**src/rtl/disp_pkg.sv**
```systemverilog
// disp_pkg: shared FSM encoding and BCD constants for the display scan controller
package disp_pkg;
  typedef enum logic {ST_LAMP, ST_SCAN} state_t;
  localparam logic [3:0] BCD_ZERO = 4'd0;
endpackage

```
**src/rtl/display_scan_ctrl_if.sv**
```systemverilog
// display_scan_ctrl_if: digit data in, multiplexed digit enables and segments out
interface display_scan_ctrl_if #(
  parameter int N_DIGITS = 4
);
  logic [4*N_DIGITS-1:0] digits_in;
  logic                  load;
  logic                  blank_all;
  logic                  busy;
  logic [N_DIGITS-1:0]   dig_sel_n;
  logic [6:0]            seg;
  modport master (output digits_in, load, blank_all, input busy, dig_sel_n, seg);
  modport slave (input digits_in, load, blank_all, output busy, dig_sel_n, seg);
endinterface

```
**src/rtl/display_scan_ctrl_dec.sv**
```systemverilog
// display_scan_ctrl_dec: Standard_7448 BCD-to-7-segment decoder, active-high LT/RBI/BI, seg[0]=a .. seg[6]=g
module display_scan_ctrl_dec
  import disp_pkg::*;
(
  input  logic [3:0] data,
  input  logic       lt,
  input  logic       rbi,
  input  logic       bi,
  output logic [6:0] seg
);
  logic [6:0] glyph;
  always_comb begin
    case (data)
      4'd0:    glyph = 7'h3F;
      4'd1:    glyph = 7'h06;
      4'd2:    glyph = 7'h5B;
      4'd3:    glyph = 7'h4F;
      4'd4:    glyph = 7'h66;
      4'd5:    glyph = 7'h6D;
      4'd6:    glyph = 7'h7C;
      4'd7:    glyph = 7'h07;
      4'd8:    glyph = 7'h7F;
      4'd9:    glyph = 7'h67;
      4'd10:   glyph = 7'h58;
      4'd11:   glyph = 7'h4C;
      4'd12:   glyph = 7'h62;
      4'd13:   glyph = 7'h69;
      4'd14:   glyph = 7'h78;
      default: glyph = 7'h00;
    endcase
    seg = bi ? 7'h00 : lt ? 7'h7F : (rbi && data == BCD_ZERO) ? 7'h00 : glyph;
  end
endmodule

```
**src/rtl/display_scan_ctrl.sv**
```systemverilog
// display_scan_ctrl: time-multiplexes one 7448 decoder over N_DIGITS digits with
// power-on lamp test, leading-zero blanking, anti-ghost gap and frame-aligned updates
module display_scan_ctrl #(
  parameter int N_DIGITS    = 4,
  parameter int SCAN_DIV    = 1000,
  parameter int GAP         = 2,
  parameter int LAMP_CYCLES = 1000
) (
  input logic                clk,
  input logic                rst_n,
  display_scan_ctrl_if.slave bus
);
  import disp_pkg::*;
  localparam int DW = $clog2(SCAN_DIV + 1);
  localparam int LW = $clog2(LAMP_CYCLES + 1);
  localparam int SW = N_DIGITS > 1 ? $clog2(N_DIGITS) : 1;
  if (SCAN_DIV <= GAP) begin : g_bad_div
    $error("SCAN_DIV must be greater than GAP");
  end
  if (LAMP_CYCLES < 1) begin : g_bad_lamp
    $error("LAMP_CYCLES must be at least 1");
  end
  state_t                state;
  logic [LW-1:0]         lamp_cnt;
  logic [DW-1:0]         div_cnt;
  logic [SW-1:0]         slot;
  logic [N_DIGITS-1:0][3:0] shadow;
  logic [N_DIGITS-1:0][3:0] active;
  logic [N_DIGITS:0]     nz;
  logic [N_DIGITS-1:0]   lz;
  logic                  drv_lt;
  logic                  drv_rbi;
  logic                  drv_bi;
  logic [3:0]            drv_data;
  logic                  lamp_done;
  logic                  div_wrap;
  logic                  slot_wrap;
  // nz[i]: some active digit at position i or above is non-zero
  assign nz[N_DIGITS] = 1'b0;
  for (genvar i = 0; i < N_DIGITS; i++) begin : g_lz
    assign nz[i] = nz[i+1] | (active[i] != BCD_ZERO);
    assign lz[i] = ~nz[i];
  end
  assign lamp_done = lamp_cnt == LW'(LAMP_CYCLES - 1);
  assign div_wrap  = div_cnt == DW'(SCAN_DIV - 1);
  assign slot_wrap = slot == SW'(N_DIGITS - 1);
  // Outputs are registered from the current scan position so enables and decoder inputs switch together
  always_ff @(posedge clk or negedge rst_n)
    if (!rst_n) begin
      state         <= ST_LAMP;
      lamp_cnt      <= '0;
      div_cnt       <= '0;
      slot          <= '0;
      shadow        <= '0;
      active        <= '0;
      drv_lt        <= 1'b0;
      drv_rbi       <= 1'b0;
      drv_bi        <= 1'b1;
      drv_data      <= BCD_ZERO;
      bus.busy      <= 1'b1;
      bus.dig_sel_n <= '1;
    end else begin
      if (bus.load) shadow <= bus.digits_in;
      bus.busy      <= state == ST_LAMP;
      bus.dig_sel_n <= state == ST_LAMP ? '0 : ~(N_DIGITS'(1) << slot);
      drv_lt        <= state == ST_LAMP;
      drv_bi        <= state == ST_SCAN && (div_cnt < DW'(GAP) || bus.blank_all);
      drv_rbi       <= state == ST_SCAN && slot != '0 && lz[slot];
      drv_data      <= state == ST_LAMP ? BCD_ZERO : active[slot];
      if (state == ST_LAMP) begin
        lamp_cnt <= lamp_done ? '0 : lamp_cnt + 1'b1;
        if (lamp_done) begin
          state   <= ST_SCAN;
          div_cnt <= '0;
          slot    <= '0;
          active  <= shadow;
        end
      end else begin
        div_cnt <= div_wrap ? '0 : div_cnt + 1'b1;
        if (div_wrap) slot <= slot_wrap ? '0 : slot + 1'b1;
        if (div_wrap && slot_wrap) active <= shadow;
      end
    end
  display_scan_ctrl_dec u_dec (
    .data (drv_data),
    .lt   (drv_lt),
    .rbi  (drv_rbi),
    .bi   (drv_bi),
    .seg  (bus.seg)
  );
endmodule

```
**src/flat_wrapper.sv**
```systemverilog
// flat-port wrapper written by rule: the top's interface ports become plain ports
module display_scan_ctrl_flat import disp_pkg::*;
#(
  parameter int N_DIGITS    = 4,
  parameter int SCAN_DIV    = 1000,
  parameter int GAP         = 2,
  parameter int LAMP_CYCLES = 1000
)
  (clk, rst_n, bus_digits_in, bus_load, bus_blank_all, bus_busy, bus_dig_sel_n, bus_seg);
  display_scan_ctrl_if #(.N_DIGITS(N_DIGITS)) bus_i ();
  input logic clk;
  input logic rst_n;
  input wire logic [$bits(bus_i.digits_in)-1:0] bus_digits_in;
  input wire logic [$bits(bus_i.load)-1:0] bus_load;
  input wire logic [$bits(bus_i.blank_all)-1:0] bus_blank_all;
  output wire logic [$bits(bus_i.busy)-1:0] bus_busy;
  output wire logic [$bits(bus_i.dig_sel_n)-1:0] bus_dig_sel_n;
  output wire logic [$bits(bus_i.seg)-1:0] bus_seg;
  assign bus_i.digits_in = bus_digits_in;
  assign bus_i.load = bus_load;
  assign bus_i.blank_all = bus_blank_all;
  assign bus_busy = bus_i.busy;
  assign bus_dig_sel_n = bus_i.dig_sel_n;
  assign bus_seg = bus_i.seg;
  display_scan_ctrl #(.N_DIGITS(N_DIGITS), .SCAN_DIV(SCAN_DIV), .GAP(GAP), .LAMP_CYCLES(LAMP_CYCLES)) u_core (.clk(clk), .rst_n(rst_n), .bus(bus_i));
endmodule
```
**config.mk**
```make
export PLATFORM = ihp-sg13g2
export DESIGN_NAME = display_scan_ctrl_flat
export DESIGN_NICKNAME = d
export VERILOG_FILES = /design/src/rtl/disp_pkg.sv /design/src/rtl/display_scan_ctrl_if.sv /design/src/rtl/display_scan_ctrl_dec.sv /design/src/rtl/display_scan_ctrl.sv /design/src/flat_wrapper.sv
export SDC_FILE = /design/constraint.sdc
export NUM_CORES = 1
export LEC_CHECK = 0
export BUFFER_PORTS_ARGS = -buffer_cell sg13g2_buf_2
export CORE_MARGIN = 20
export CORE_UTILIZATION = 45
export DETAILED_ROUTE_END_ITERATION = 8
export PLACE_DENSITY = 0.65
export SYNTH_ARGS = -nofsm -noshare
export SYNTH_HDL_FRONTEND = slang
export SYNTH_SLANG_ARGS = --single-unit
```
**constraint.sdc**
```tcl
create_clock -name clk -period 2.45 [get_ports clk]
set_clock_uncertainty 0.1 [all_clocks]
set_input_delay 0.245 -clock clk [delete_from_list [all_inputs] [get_ports clk]]
set_output_delay 0.245 -clock clk [all_outputs]
set_load 0.03 [all_outputs]
```
[Word level (Yosys, flattened, before mapping)]
Memory sizes are Yosys's and may differ from the RTL's.
Index checks and enable logic that the tools add are counted.
Cells by class
  multiplexer cells: 22
  add/sub/neg operators: 3
  shift operators: 1
  bitwise operators: 9
  reductions and logical operators: 15
  $lt $le $gt $ge: 2
  eq/ne operators: 5
Operator list (number)
  2-to-1 mux 16 bit: 3
  2-to-1 mux 10 bit: 4
  2-to-1 mux 7 bit: 3
  adder 10 x 1 -> 10 bit, second input constant: 2
  == test 10 bit, second input constant: 2
  nonzero test 4 bit: 4
  2-to-1 mux 4 bit: 3
  < comparator 10 x 2 -> 1 bit, second input constant: 1
  binary-select mux 4 bit (select 2 bit): 1
  2-to-1 mux 2 bit: 4
  logical AND 1 bit: 5
  NOT 1 bit: 5
  zero test 4 bit: 1
  inequality test 2 bit, second input constant: 2
  NOT 4 bit: 1
  AND reduction 2 bit: 2
  nonzero test 2 bit: 2
  << shifter 1 x 2 -> 4 bit, first input constant: 1
  < comparator 2 x 3 -> 1 bit, second input constant: 1
  2-to-1 mux 1 bit: 3
  OR 1 bit: 3
  adder 2 x 1 -> 2 bit, second input constant: 1
  binary-select mux 1 bit (select 2 bit): 1
  == test 2 bit, second input constant: 1
  logical OR 1 bit: 1
Storage, ports and cells
  input bits: 20
  flip-flop bits (word level): 67
  memories: 1
  output and inout bits: 12
  memory bits (read-only): 112
Memory list
  (no name shown): depth 16, bits a word 7, rd ports 1, clocked after memory_dff 0, wr ports 0, line display_scan_ctrl_dec.sv:13  | case (data)

[Depth between registers and ports, before layout]
Gate-level depths: netlist of run 1.
  word-level depth: 8
  depth in mapped cells: 7
  depth with buffers taken out: 4

[Hierarchy]
From an unflattened synthesis of run 1, not the netlist that was laid out.
Second synthesis, totals
  cells, all modules: 281
  area total of the unflattened synthesis: 5782.3 um^2
Modules (own cells, without submodules)
  display_scan_ctrl: times used 1, cells each 248, area each 5457.6 um^2, sequential area each 3282.2 um^2
  display_scan_ctrl_dec: times used 1, cells each 33, area each 324.7 um^2, sequential area each 0.0 um^2

[Worst setup path after synthesis of run 1]
No wires, ideal clock.
  kind: reg2reg
  start point: reg u_core.div_cnt[0]
  end point: reg u_core.active[12] in the netlist's numbering
  cell stages (with the launch flop): 7
  data required time: 2.232 ns
  data arrival time: 0.964 ns
  library setup time: 0.118 ns
  slack: 1.268 ns
  path buffers: 2
  cell sequence: dfrbpq_1 nand3_1 nor4_2 a22oi_1 buf_4 buf_16 mux2_1
On the way
  longest elaborated chain between the ends: 4
Ends and longest elaborated chain
  start: declaration: line display_scan_ctrl.sv:25  | logic [DW-1:0] div_cnt;
  start signal: assignment: line display_scan_ctrl.sv:79  | div_cnt <= div_wrap ? '0 : div_cnt + 1'b1;
  == test 10 bit: line display_scan_ctrl.sv:45  | assign div_wrap = div_cnt == DW'(SCAN_DIV - 1);
  logical AND 1 bit: line display_scan_ctrl.sv:81  | if (div_wrap && slot_wrap) active <= shadow;
  inequality test 2 bit (no source line)
  AND reduction 2 bit (no source line)
  end signal: assignment: line display_scan_ctrl.sv:76  | active <= shadow;
  end signal: assignment: line display_scan_ctrl.sv:81
  end: declaration: line display_scan_ctrl.sv:28  | logic [N_DIGITS-1:0][3:0] active;
No other way between the ends.
A chain may end at the register's enable or synchronous reset.

[Worst setup path after layout of run 1]
  start point: reg u_core.drv_data[2]
  end point: out bus_seg[3]
On the way
  longest elaborated chain between the ends: 5
  elaborated cells on any way between the ends: 6
  classes of those cells: mux (3); reduce/logical (2); memory (1)
Ends and longest elaborated chain
  start: declaration: line display_scan_ctrl.sv:34  | logic [3:0] drv_data;
  start signal: assignment: line display_scan_ctrl.sv:69  | drv_data <= state == ST_LAMP ? BCD_ZERO : active[slot];
  branches (longest 2 deep; another with memory read (16 x 7 bit))
  2-to-1 mux 7 bit * (3 in a row): line display_scan_ctrl_dec.sv:31  | seg = bi ? 7'h00 : lt ? 7'h7F : (rbi && data == BCD_ZERO) ? 7'h00 : glyph;
  end: declaration: line flat_wrapper.sv:18  | output wire logic [$bits(bus_i.seg)-1:0] bus_seg;
Every way passes the cells marked *.

==> impl_metrics.env, run 1 <==
export IMPL_slew_violations=0
export IMPL_r2r_cells=5
export IMPL_antenna_cells=0
export IMPL_rows=29
export IMPL_power_density_nw_per_um2=342.0
export IMPL_min_to="u_core.shadow[1]$_DFFE_PN0P_"
export IMPL_ys_warnings_count=1
export IMPL_rsz0062_at_grt="no"
export IMPL_cpMostUsedCell="nor2_1"
export IMPL_num_nets_final=399
export IMPL_htree_levels=4
export IMPL_synth_top_cell_area_share=0.5606
export IMPL_vias=2367
export IMPL_cts_buffers=17
export IMPL_die_w_um=154.1
export IMPL_grt_pass1_vias=2486
export IMPL_reg2reg_from="u_core.div_cnt[0]$_DFFE_PN0P_"
export IMPL_worstPathMaxFanout=8
export IMPL_grtUsageTotal=0.05462
export IMPL_critPathKind="register to output port"
export IMPL_ys_seq_elements=67
export IMPL_cts_tree="done"
export IMPL_reg2reg_setup_slack_ns=0.97
export IMPL_tap_cells=0
export IMPL_crit_required_ns=2.11
export IMPL_start_util=0.4695
export IMPL_fmax_mhz=661.9
export IMPL_mappedNetlistArea_um2=5855
export IMPL_ys_types=32
export IMPL_cp_end_kind="output port"
export IMPL_cts_setup_buffers=0
export IMPL_cts_resized_gates=0
export IMPL_fillers=652
export IMPL_viasPerCell=6.069
export IMPL_syn_nets=318
export IMPL_gp_congestion=0.5058
export IMPL_tightest_slew_ns=0.2759
export IMPL_hold_ws_ns=0.04657
export IMPL_clk_pin_slew_ns=0.03
export IMPL_slew_limit_headroom=0.8900
export IMPL_drive_above_1_share=0.1436
export IMPL_path_delay_family="buffers and inverters"
export IMPL_yosys_top_cells_count="dfrbpq_1, mux2_1, o21ai_1, a21oi_1, inv_1"
export IMPL_hp_class="primary input to register"
export IMPL_die_h_um=154.1
export IMPL_power_mw=2.371
export IMPL_hpwl_mm=6.540
export IMPL_crit_slowest_cell="dfrbpq_1"
export IMPL_die_area_um2=23740
export IMPL_drv_fanout=1
export IMPL_drtIter0Drc=107
export IMPL_clockRootBuffer="buf_4"
export IMPL_wl_per_cell_um=22.97
export IMPL_crit_path_max_incr_delay_ns=0.20
export IMPL_yosysSeqAreaShare=0.5606
export IMPL_clockBufferDepth=2
export IMPL_synth_area_leaders="dfrbpq_1, mux2_1, o21ai_1, a21oi_1, nand3_1"
export IMPL_r2r_end="u_core.active[13]$_DFFE_PN0P_"
export IMPL_start_kind="register"
export IMPL_post_route_period_util=0.6166
export IMPL_finalSetupViolations=0
export IMPL_clock_sinks=67
export IMPL_period_needed_ns=1.511
export IMPL_outcome="finished with violations"
export IMPL_finalHoldViolations=0
export IMPL_yosysMostFrequentCell="dfrbpq_1"
export IMPL_path_cells="buf_1, and3_1, o21ai_1, nor2_1, nor2_1, buf_2"
export IMPL_yosys_area_top_type="dfrbpq_1"
export IMPL_finalSetupTns_ns=0
export IMPL_max_vdd_ir_drop_mv=6.486
export IMPL_grt_overflow=0
export IMPL_final_cells=390
export IMPL_ios=32
export IMPL_firstDrtPassIters=4
export IMPL_synthesis_instances=298
export IMPL_crit_buf_inv=2
export IMPL_violations="max-fanout violations"
export IMPL_whs_path_depth=2
export IMPL_maxCapViolations=0
export IMPL_synth_ff_type="dfrbpq_1"
export IMPL_port_buffers=31
export IMPL_core_um2=12470
export IMPL_arrival_ns=1.17
export IMPL_grt_pass1_wl_mm=14.61
export IMPL_antenna_left=0
export IMPL_hp_start="bus_load"
export IMPL_grt_max_degree=17
export IMPL_wl_mm=8.960
export IMPL_clk_latency_ns=0.33
export IMPL_grt_antenna_before_repair=0
export IMPL_leakage_nw=392.1
export IMPL_syn_area_per_cell_um2=19.65
export IMPL_drc=0
export IMPL_area_growth_pct=18.41
export IMPL_dpl_cell_count=342
[cell usage in the layout, fill, tap and decap left out, drive strengths merged]
| cell type | instances |
|---|---|
| a21o | 3 |
| a21oi | 20 |
| a22oi | 4 |
| and2 | 6 |
| and3 | 2 |
| and4 | 2 |
| buf | 76 |
| dfrbpq | 67 |
| dlygate4sd3 | 18 |
| inv | 33 |
| mux2 | 35 |
| mux4 | 4 |
| nand2 | 18 |
| nand2b | 4 |
| nand3 | 18 |
| nand3b | 2 |
| nand4 | 9 |
| nor2 | 15 |
| nor2b | 3 |
| nor3 | 7 |
| nor4 | 8 |
| o21ai | 23 |
| or2 | 3 |
| or3 | 3 |
| or4 | 1 |
| xnor2 | 5 |
| xor2 | 1 |
[cell type report]
type                       instances  area [µm²]  share of cell area
inverter                          20       108.9             0.01570
clock inverter                    13       70.76             0.01021
timing repair buffer              77       778.4              0.1123
sequential                        67        3282              0.4734
clock buffer                      17       391.9             0.05653
multi-input combinational        196        2301              0.3319
[metal layers]
| layer | routed length, µm | global-route usage |
|---|---|---|
| Metal2 | 4724 | 0.1398 |
| Metal3 | 4074 | 0.08527 |
| Metal4 | 161 | 0 |
| Metal5 | 0 | 0 |
[timing repair]
action / 4_1_cts / 5_1_grt
setup endpoints to repair: 0 / 0
hold buffers: 16 / 2
endpoints found under the hold margin: 16 / 3
[per-stage QoR]
step | cell area [µm²] | setup WS, ns | utilization
2_1_floorplan | 5855 | 1.268 | -
3_3_place_gp | 6176 | 0.9832 | 0.4953
3_5_place_dp | 6176 | 0.9740 | 0.4953
4_1_cts | 6900 | 0.9232 | 0.5533
5_1_grt | 6933 | 0.8137 | 0.5559
6_report | 6933 | 0.9392 | 0.5559
[power breakdown]
| part | total (mW) | internal (mW) | switching [mW] |
|---|---|---|---|
| Clock | 0.816 | 0.507 | 0.309 |
| Combinational | 0.0655 | 0.0410 | 0.0244 |
| Sequential | 1.49 | 1.48 | 0.00888 |
| Total | 2.37 | 2.03 | 0.342 |
[cell families (layout without fill, tap and decap cells)]
logic type,count (synthesis),after routing,share of synthesized area
buffers and inverters,35,127,0.04648
XOR/XNOR,6,6,0.01487
flip-flops,67,67,0.5606
multiplexers,39,39,0.1364
AO/OA/AOI/OAI,50,50,0.08055
AND/OR/NAND/NOR,101,101,0.1611
[sequential cells by signal, indices dropped and copies added (netlist names)]
| register | count |
|---|---|
| u_core.active | 16 |
| u_core.lamp_cnt | 10 |
| u_core.shadow | 16 |
| u_core.state | 1 |
| u_core.slot | 2 |
| u_core.drv_data | 4 |
| u_core.bus.dig_sel_n | 4 |
| u_core.drv_lt | 1 |
| u_core.drv_rbi | 1 |
| u_core.bus.busy | 1 |
| u_core.drv_bi | 1 |
| u_core.div_cnt | 10 |
[worst max-delay path by stage]
stage                                  start                             to  slack [ns]  cells past startpoint
2_1_floorplan  u_core.div_cnt[0]$_DFFE_PN0P_  u_core.active[12]$_DFFE_PN0P_        1.27                      6
3_3_place_gp   u_core.div_cnt[0]$_DFFE_PN0P_   u_core.active[1]$_DFFE_PN0P_        0.98                      5
3_5_place_dp   u_core.div_cnt[0]$_DFFE_PN0P_  u_core.active[12]$_DFFE_PN0P_        0.97                      5
4_1_cts         u_core.drv_data[2]$_DFF_PN0_                     bus_seg[3]        0.92                      6
5_1_grt         u_core.drv_data[2]$_DFF_PN0_                     bus_seg[3]        0.81                      6
6_report        u_core.drv_data[2]$_DFF_PN0_                     bus_seg[3]        0.94                      6
Power figures use the tool's default switching activity.
==> run 2: changes to the inputs <==
ABC_AREA = 1   (was default)
PLACE_DENSITY = 0.68   (was 0.65)
clock period = 1.3 ns   (was 2.45 ns; I/O delays follow)
==> run 2 against run 1 <==
  * The flow finishes with violations (max-fanout violations, negative setup slack)
  * Setup slack lost 1.0 ns
  * Power up 89%
  * Via count is 8.7% higher
  * Routed wire length grew 4.4%
  * Register-to-register slack lost 0.86 ns
  * Global-route usage rose by 0.28 points
  * Core utilization increased by 2.1 points
  * Clock-buffer cell count unchanged
  * Non-clock buffer count grew 16
  * Critical path type unchanged
==> impl_metrics.env, run 2 <==
export IMPL_outcome="finished with violations"
export IMPL_violations="max-fanout violations, negative setup slack"
export IMPL_slew_limit_headroom=0.9051
export IMPL_top_regs="u_core.active: 16 flops, u_core.shadow: 16 flops"
export IMPL_yosysSeqAreaShare=0.5768
export IMPL_start_util=0.4641
export IMPL_reg2reg_setup_slack_ns=0.11
export IMPL_ys_warnings_count=1
export IMPL_grtUsageTotal=0.05740
export IMPL_clockBufferDepth=2
export IMPL_yosys_area_top_type="dfrbpq_1"
export IMPL_synth_top_cell_area_share=0.5768
export IMPL_grt_pass1_vias=2616
export IMPL_syn_area_per_cell_um2=16.64
export IMPL_fmax_mhz=734.9
export IMPL_leakage_nw=369.7
export IMPL_hpwl_mm=6.709
export IMPL_crit_slowest_cell="dfrbpq_2"
export IMPL_htree_levels=4
export IMPL_ys_seq_elements=67
export IMPL_num_nets_final=464
export IMPL_yosys_top_cells_count="nand2_1, dfrbpq_1, inv_1, nor2_1, o21ai_1"
export IMPL_die_area_um2=23240
export IMPL_hp_class="primary input to register"
export IMPL_power_density_nw_per_um2=632.6
export IMPL_wl_metal3_mm=3.936
export IMPL_grt_max_degree=17
export IMPL_wl_per_cell_um=20.55
export IMPL_cts_buffers=17
export IMPL_tightest_slew_ns=0.2380
export IMPL_yosysMostFrequentCell="nand2_1"
export IMPL_syn_nets=362
export IMPL_synth_area_leaders="dfrbpq_1, nand2_1, mux2_1, o21ai_1, nor2_1"
export IMPL_clk_pin_slew_ns=0.03
export IMPL_rows=29
export IMPL_critPathKind="register to output port"
export IMPL_wl_metal2_mm=5.140
export IMPL_viasPerCell=5.657
export IMPL_area_growth_pct=24.36
export IMPL_antenna_left=0
export IMPL_dpl_cell_count=397
export IMPL_clockRootBuffer="buf_4"
export IMPL_period_needed_ns=1.361
export IMPL_die_h_um=152.4
export IMPL_ios=32
export IMPL_mostFrequentLayoutCell="nand2_1"
export IMPL_crit_buf_inv=1
export IMPL_path_cells="nor2b_2, o21ai_1, nand3_1, a21oi_2, buf_8"
export IMPL_seqCellArea_um2=3290
export IMPL_port_buffers=31
export IMPL_slew_violations=0
export IMPL_wl_mm=9.352
export IMPL_max_vdd_ir_drop_mv=16.70
export IMPL_crit_path_max_incr_delay_ns=0.20
export IMPL_place_area_um2=6158
export IMPL_synthesis_instances=342
export IMPL_multi_input_area_um2=2130
export IMPL_clk_latency_ns=0.33
export IMPL_grt_antenna_before_repair=0
export IMPL_drc=0
export IMPL_cts_tree="done"
export IMPL_crit_required_ns=1.07
export IMPL_vias=2574
export IMPL_tap_cells=0
export IMPL_worstPathMaxFanout=5
export IMPL_finalHoldViolations=0
export IMPL_layout_common_cells="nand2_1, dfrbpq_1, inv_1, buf_2, buf_1"
export IMPL_wl_metal4_um=254
export IMPL_finalSetupViolations=5
export IMPL_maxCapViolations=0
export IMPL_post_route_period_util=1.047
export IMPL_drtIter0Drc=172
export IMPL_rsz0062_at_grt="yes"
export IMPL_grt_overflow=0
export IMPL_start_kind="register"
export IMPL_path_delay_family="compound AO/OA/AOI/OAI gates"
export IMPL_cp_end_kind="output port"
export IMPL_final_cells=455
export IMPL_die_w_um=152.4
export IMPL_firstDrtPassIters=4
export IMPL_synth_ff_type="dfrbpq_1"
export IMPL_antenna_cells=0
export IMPL_fillers=652
export IMPL_drv_fanout=1
export IMPL_gp_congestion=0.5196
export IMPL_arrival_ns=1.13
export IMPL_worst_slack_ns=-0.06069
export IMPL_mappedNetlistArea_um2=5690
export IMPL_hold_ws_ns=0.1316
export IMPL_ys_types=25
export IMPL_stdcell_area_um2=7076
export IMPL_clock_sinks=67
export IMPL_grt_pass1_wl_mm=15.20
export IMPL_core_um2=12260
export IMPL_drive_above_1_share=0.1736
[run 2: cell count changes in the layout (fill, tap and decap cells not counted), moves of 5 or more]
cell	before	now
a21oi_1	20	11
nor2_1	14	25
mux2_2	6	0
nand4_1	9	4
inv_1	33	46
mux2_1	29	16
buf_2	31	38
nand3_1	18	23
nand2_1	18	85
nor4_1	7	2
[run 2: cell type report]
type	instances	area share
Timing Repair Buffer	93	0.1382
Clock buffer	17	0.05538
Multi-Input combinational cell	229	0.3010
Sequential cell	67	0.4649
Clock inverter	13	0.01000
Inverter	36	0.03051
[run 2: timing repair]
| action | 4_1_cts | 5_1_grt |
|---|---|---|
| endpoints found under the setup margin | 6 | 31 |
| resized for setup | 7 | 14 |
| setup buffers | 6 | 4 |
| cloned | 0 | 0 |
| pin swaps | 4 | 6 |
| endpoints found under the hold margin | 22 | 0 |
| hold buffers | 19 | 0 |
[run 2: cells by family after synthesis]
group,Yosys count,synth area share
DFF,67,0.5768
buffers and inverters,46,0.05517
xor gates and xnor gates,4,0.01020
muxes,16,0.05102
AOI/OAI and AO/OA,44,0.07462
and+or+nand+nor,165,0.2321
[run 2: power breakdown]
group	switching (mW)	total, mW	internal [mW]
Sequential	0.0159	2.81	2.79
Clock	0.583	1.54	0.955
Combinational	0.0467	0.130	0.0834
[run 2: stage by stage]
step                      setup slack, ns  TNS (ns)  power (mW)  utilization
after floorplan                    0.1649         0       2.866            -
after global placement             0.1130         0       2.924       0.5023
after detailed placement          0.06046         0       2.928       0.5023
after CTS                        -0.03401  -0.04629       4.513       0.5708
after global routing              -0.1278   -0.6739       4.621       0.5772
final                            -0.06069   -0.1347       4.476       0.5772
[run 2: tightest hold or removal path: cells and delay by family]
kind                   cells  cell delay [ns]
buffers and inverters      2             0.24
muxes                      1             0.16
[run 2: metal layers]
layer	share of wire	track usage	vias to the layer above
Metal1	-	-	1388
Metal2	0.55	0.1537	1135
Metal3	0.42	0.08429	49
Metal4	0.027	0	2
Metal5	0.0022	0	-
[run 2: worst paths after layout]
kind,from,depth (start not counted),endpoint
worst max-delay path,u_core.drv_data[1]$_DFF_PN0_,5,bus_seg[1]
worst min-delay path,bus_load,3,u_core.shadow[9]$_DFFE_PN0P_
worst max register to register,u_core.lamp_cnt[4]$_DFFE_PN0N_,10,u_core.active[15]$_DFFE_PN0P_
worst min register to register,u_core.shadow[13]$_DFFE_PN0P_,2,u_core.active[13]$_DFFE_PN0P_
max in group asynchronous,rst_n,4,u_core.lamp_cnt[0]$_DFFE_PN0N_
min in group asynchronous,rst_n,2,u_core.drv_data[3]$_DFF_PN0_
==> run 3: changes to the inputs <==
SETUP_SLACK_MARGIN = 0.4   (was default)
==> run 3 against run 2 <==
  * The run still ends with max-fanout violations, negative setup slack unresolved
  * Via count up 7.2%
  * Setup slack improved by 0.0047 ns
  * Routed wire length is 17% higher
  * Cell count up 8.1%
  * Clock-buffer cell count is 2 higher
==> impl_metrics.env, run 3 (synthesized netlist as in run 2, its figures left out) <==
export IMPL_die_h_um=152.4
export IMPL_final_cells=492
export IMPL_fmax_mhz=737.4
export IMPL_violations="max-fanout violations, negative setup slack"
export IMPL_grt_pass1_vias=2762
export IMPL_die_area_um2=23240
export IMPL_clockRootBuffer="buf_4"
export IMPL_maxCapViolations=0
export IMPL_rsz0062_at_grt="yes"
export IMPL_tightest_slew_ns=0.2402
export IMPL_crit_path_max_incr_delay_ns=0.22
export IMPL_cts_tree="done"
export IMPL_wl_per_cell_um=22.25
export IMPL_drv_fanout=1
export IMPL_cts_buffers=17
export IMPL_grt_pass1_wl_mm=16.67
export IMPL_antenna_cells=0
export IMPL_port_buffers=31
export IMPL_power_density_nw_per_um2=553.3
export IMPL_dpl_cell_count=391
export IMPL_top_regs="u_core.active: 16 flops, u_core.shadow: 16 flops"
export IMPL_viasPerCell=5.608
export IMPL_arrival_ns=1.13
export IMPL_critPathKind="register to output port"
export IMPL_clk_pin_slew_ns=0.03
export IMPL_grt_max_degree=17
export IMPL_hpwl_mm=6.711
export IMPL_htree_levels=4
export IMPL_area_growth_pct=43.59
export IMPL_finalHoldViolations=0
export IMPL_crit_slowest_cell="dfrbpq_2"
export IMPL_drc=0
export IMPL_finalSetupViolations=4
export IMPL_worst_slack_ns=-0.05604
export IMPL_drtIter0Drc=182
export IMPL_cpMostUsedCell="nand4_1"
export IMPL_cp_end_kind="output port"
export IMPL_wl_mm=10.95
export IMPL_start_kind="register"
export IMPL_slew_limit_headroom=0.9042
export IMPL_tap_cells=0
export IMPL_final_util=0.6664
export IMPL_mostFrequentLayoutCell="buf_1"
export IMPL_die_w_um=152.4
export IMPL_rows=29
export IMPL_max_vdd_ir_drop_mv=13.79
export IMPL_vias=2759
export IMPL_post_route_period_util=1.043
export IMPL_outcome="finished with violations"
export IMPL_path_cells="inv_4, nand4_1, buf_4, nand4_1, a21oi_2, buf_8"
export IMPL_core_um2=12260
export IMPL_start_util=0.4641
export IMPL_crit_buf_inv=3
export IMPL_grtUsageTotal=0.06303
export IMPL_leakage_nw=331.2
export IMPL_power_mw=4.521
export IMPL_layout_common_cells="buf_1, dfrbpq_1, nand2_2, nand2_1, buf_8"
export IMPL_drive_above_1_share=0.3679
export IMPL_grt_antenna_before_repair=0
export IMPL_grt_overflow=0
export IMPL_hp_class="register to register"
export IMPL_path_delay_family="buffers and inverters"
export IMPL_firstDrtPassIters=4
export IMPL_num_nets_final=499
export IMPL_worstPathMaxFanout=6
export IMPL_clock_sinks=67
export IMPL_clockBufferDepth=2
export IMPL_ios=32
export IMPL_gp_congestion=0.5241
export IMPL_slew_violations=0
export IMPL_crit_required_ns=1.07
export IMPL_clk_latency_ns=0.34
export IMPL_antenna_left=0
export IMPL_period_needed_ns=1.356
[run 3: cell count changes in the layout (fill, tap and decap cells not counted), moves of 5 or more]
cell	previous run	this run
a21oi_1	11	3
a21oi_2	2	10
buf_1	30	52
buf_16	0	5
buf_2	38	27
buf_8	18	38
dfrbpq_1	63	49
dfrbpq_2	4	18
inv_1	46	37
inv_2	1	8
nand2_1	85	41
nand2_2	2	46
nor2_1	25	18
nor2_2	5	12
[run 3: worst register-to-register path: stages (launching register included)]
cell      delay, ns
dfrbpq_2       0.19
inv_2          0.05
nand3_1        0.13
nor2_2         0.11
nand2_2        0.08
nand2_2        0.05
nand3_1        0.09
buf_4          0.12
inv_8          0.04
buf_16         0.08
nand2_2        0.06
nand2_2        0.04
[run 3: area by class of cell]
type | instances | area, µm²
sequential | 67 | 3315
clock inverter | 13 | 70.76
timing repair buffer | 128 | 1736
clock buffer | 19 | 406.4
inverter | 36 | 239.5
multi-input combinational | 229 | 2402
fill | 567 | 4090
[run 3: metrics by stage]
step	setup TNS, ns	hold slack [ns]	worst slack, ns	area, µm²
finish	-0.1068	0.1845	-0.05604	8170
detailed placement	0	0.1762	0.04437	6198
CTS	-0.06639	0.1869	-0.02228	7720
global placement	0	0.1771	0.09924	6198
floorplan	0	0.09107	0.1848	5808
global route	-0.6977	0.2028	-0.1514	8170
[run 3: path summary, 6_finish.rpt]
path                                                    start                             end  slack [ns]  cells past startpoint
worst max-delay path             u_core.drv_data[0]$_DFF_PN0_                      bus_seg[0]       -0.06                      6
worst min register to register   u_core.shadow[7]$_DFFE_PN0P_    u_core.active[7]$_DFFE_PN0P_        0.18                      2
min in group asynchronous                               rst_n  u_core.lamp_cnt[5]$_DFFE_PN0N_        0.32                      2
worst min-delay path             u_core.shadow[7]$_DFFE_PN0P_    u_core.active[7]$_DFFE_PN0P_        0.18                      2
max in group asynchronous                               rst_n    u_core.active[3]$_DFFE_PN0P_        0.44                      4
worst max register to register  u_core.div_cnt[4]$_DFFE_PN0P_   u_core.active[10]$_DFFE_PN0P_        0.06                     11
[run 3: what timing repair did]
item	in CTS	in global routing
pin swaps	29	24
gates resized for setup	92	52
setup endpoints to repair	47	63
endpoints found under the hold margin	19	0
setup buffers	31	19
hold buffers	19	0
[run 3: metal layers]
layer / global-route usage / vias to the layer above / routed length [µm] / part of all wire
Metal5: 0 / - / 28 / 0.0026
Metal2: 0.1685 / 1244 / 6455 / 0.59
Metal1: - / 1461 / - / -
Metal3: 0.09278 / 51 / 4196 / 0.38
Metal4: 0 / 3 / 263 / 0.024
[run 3: power by group]
group / internal, mW / switching (mW)
registers: 2.79 / 0.0218
clock network: 0.974 / 0.597
logic: 0.0838 / 0.0491
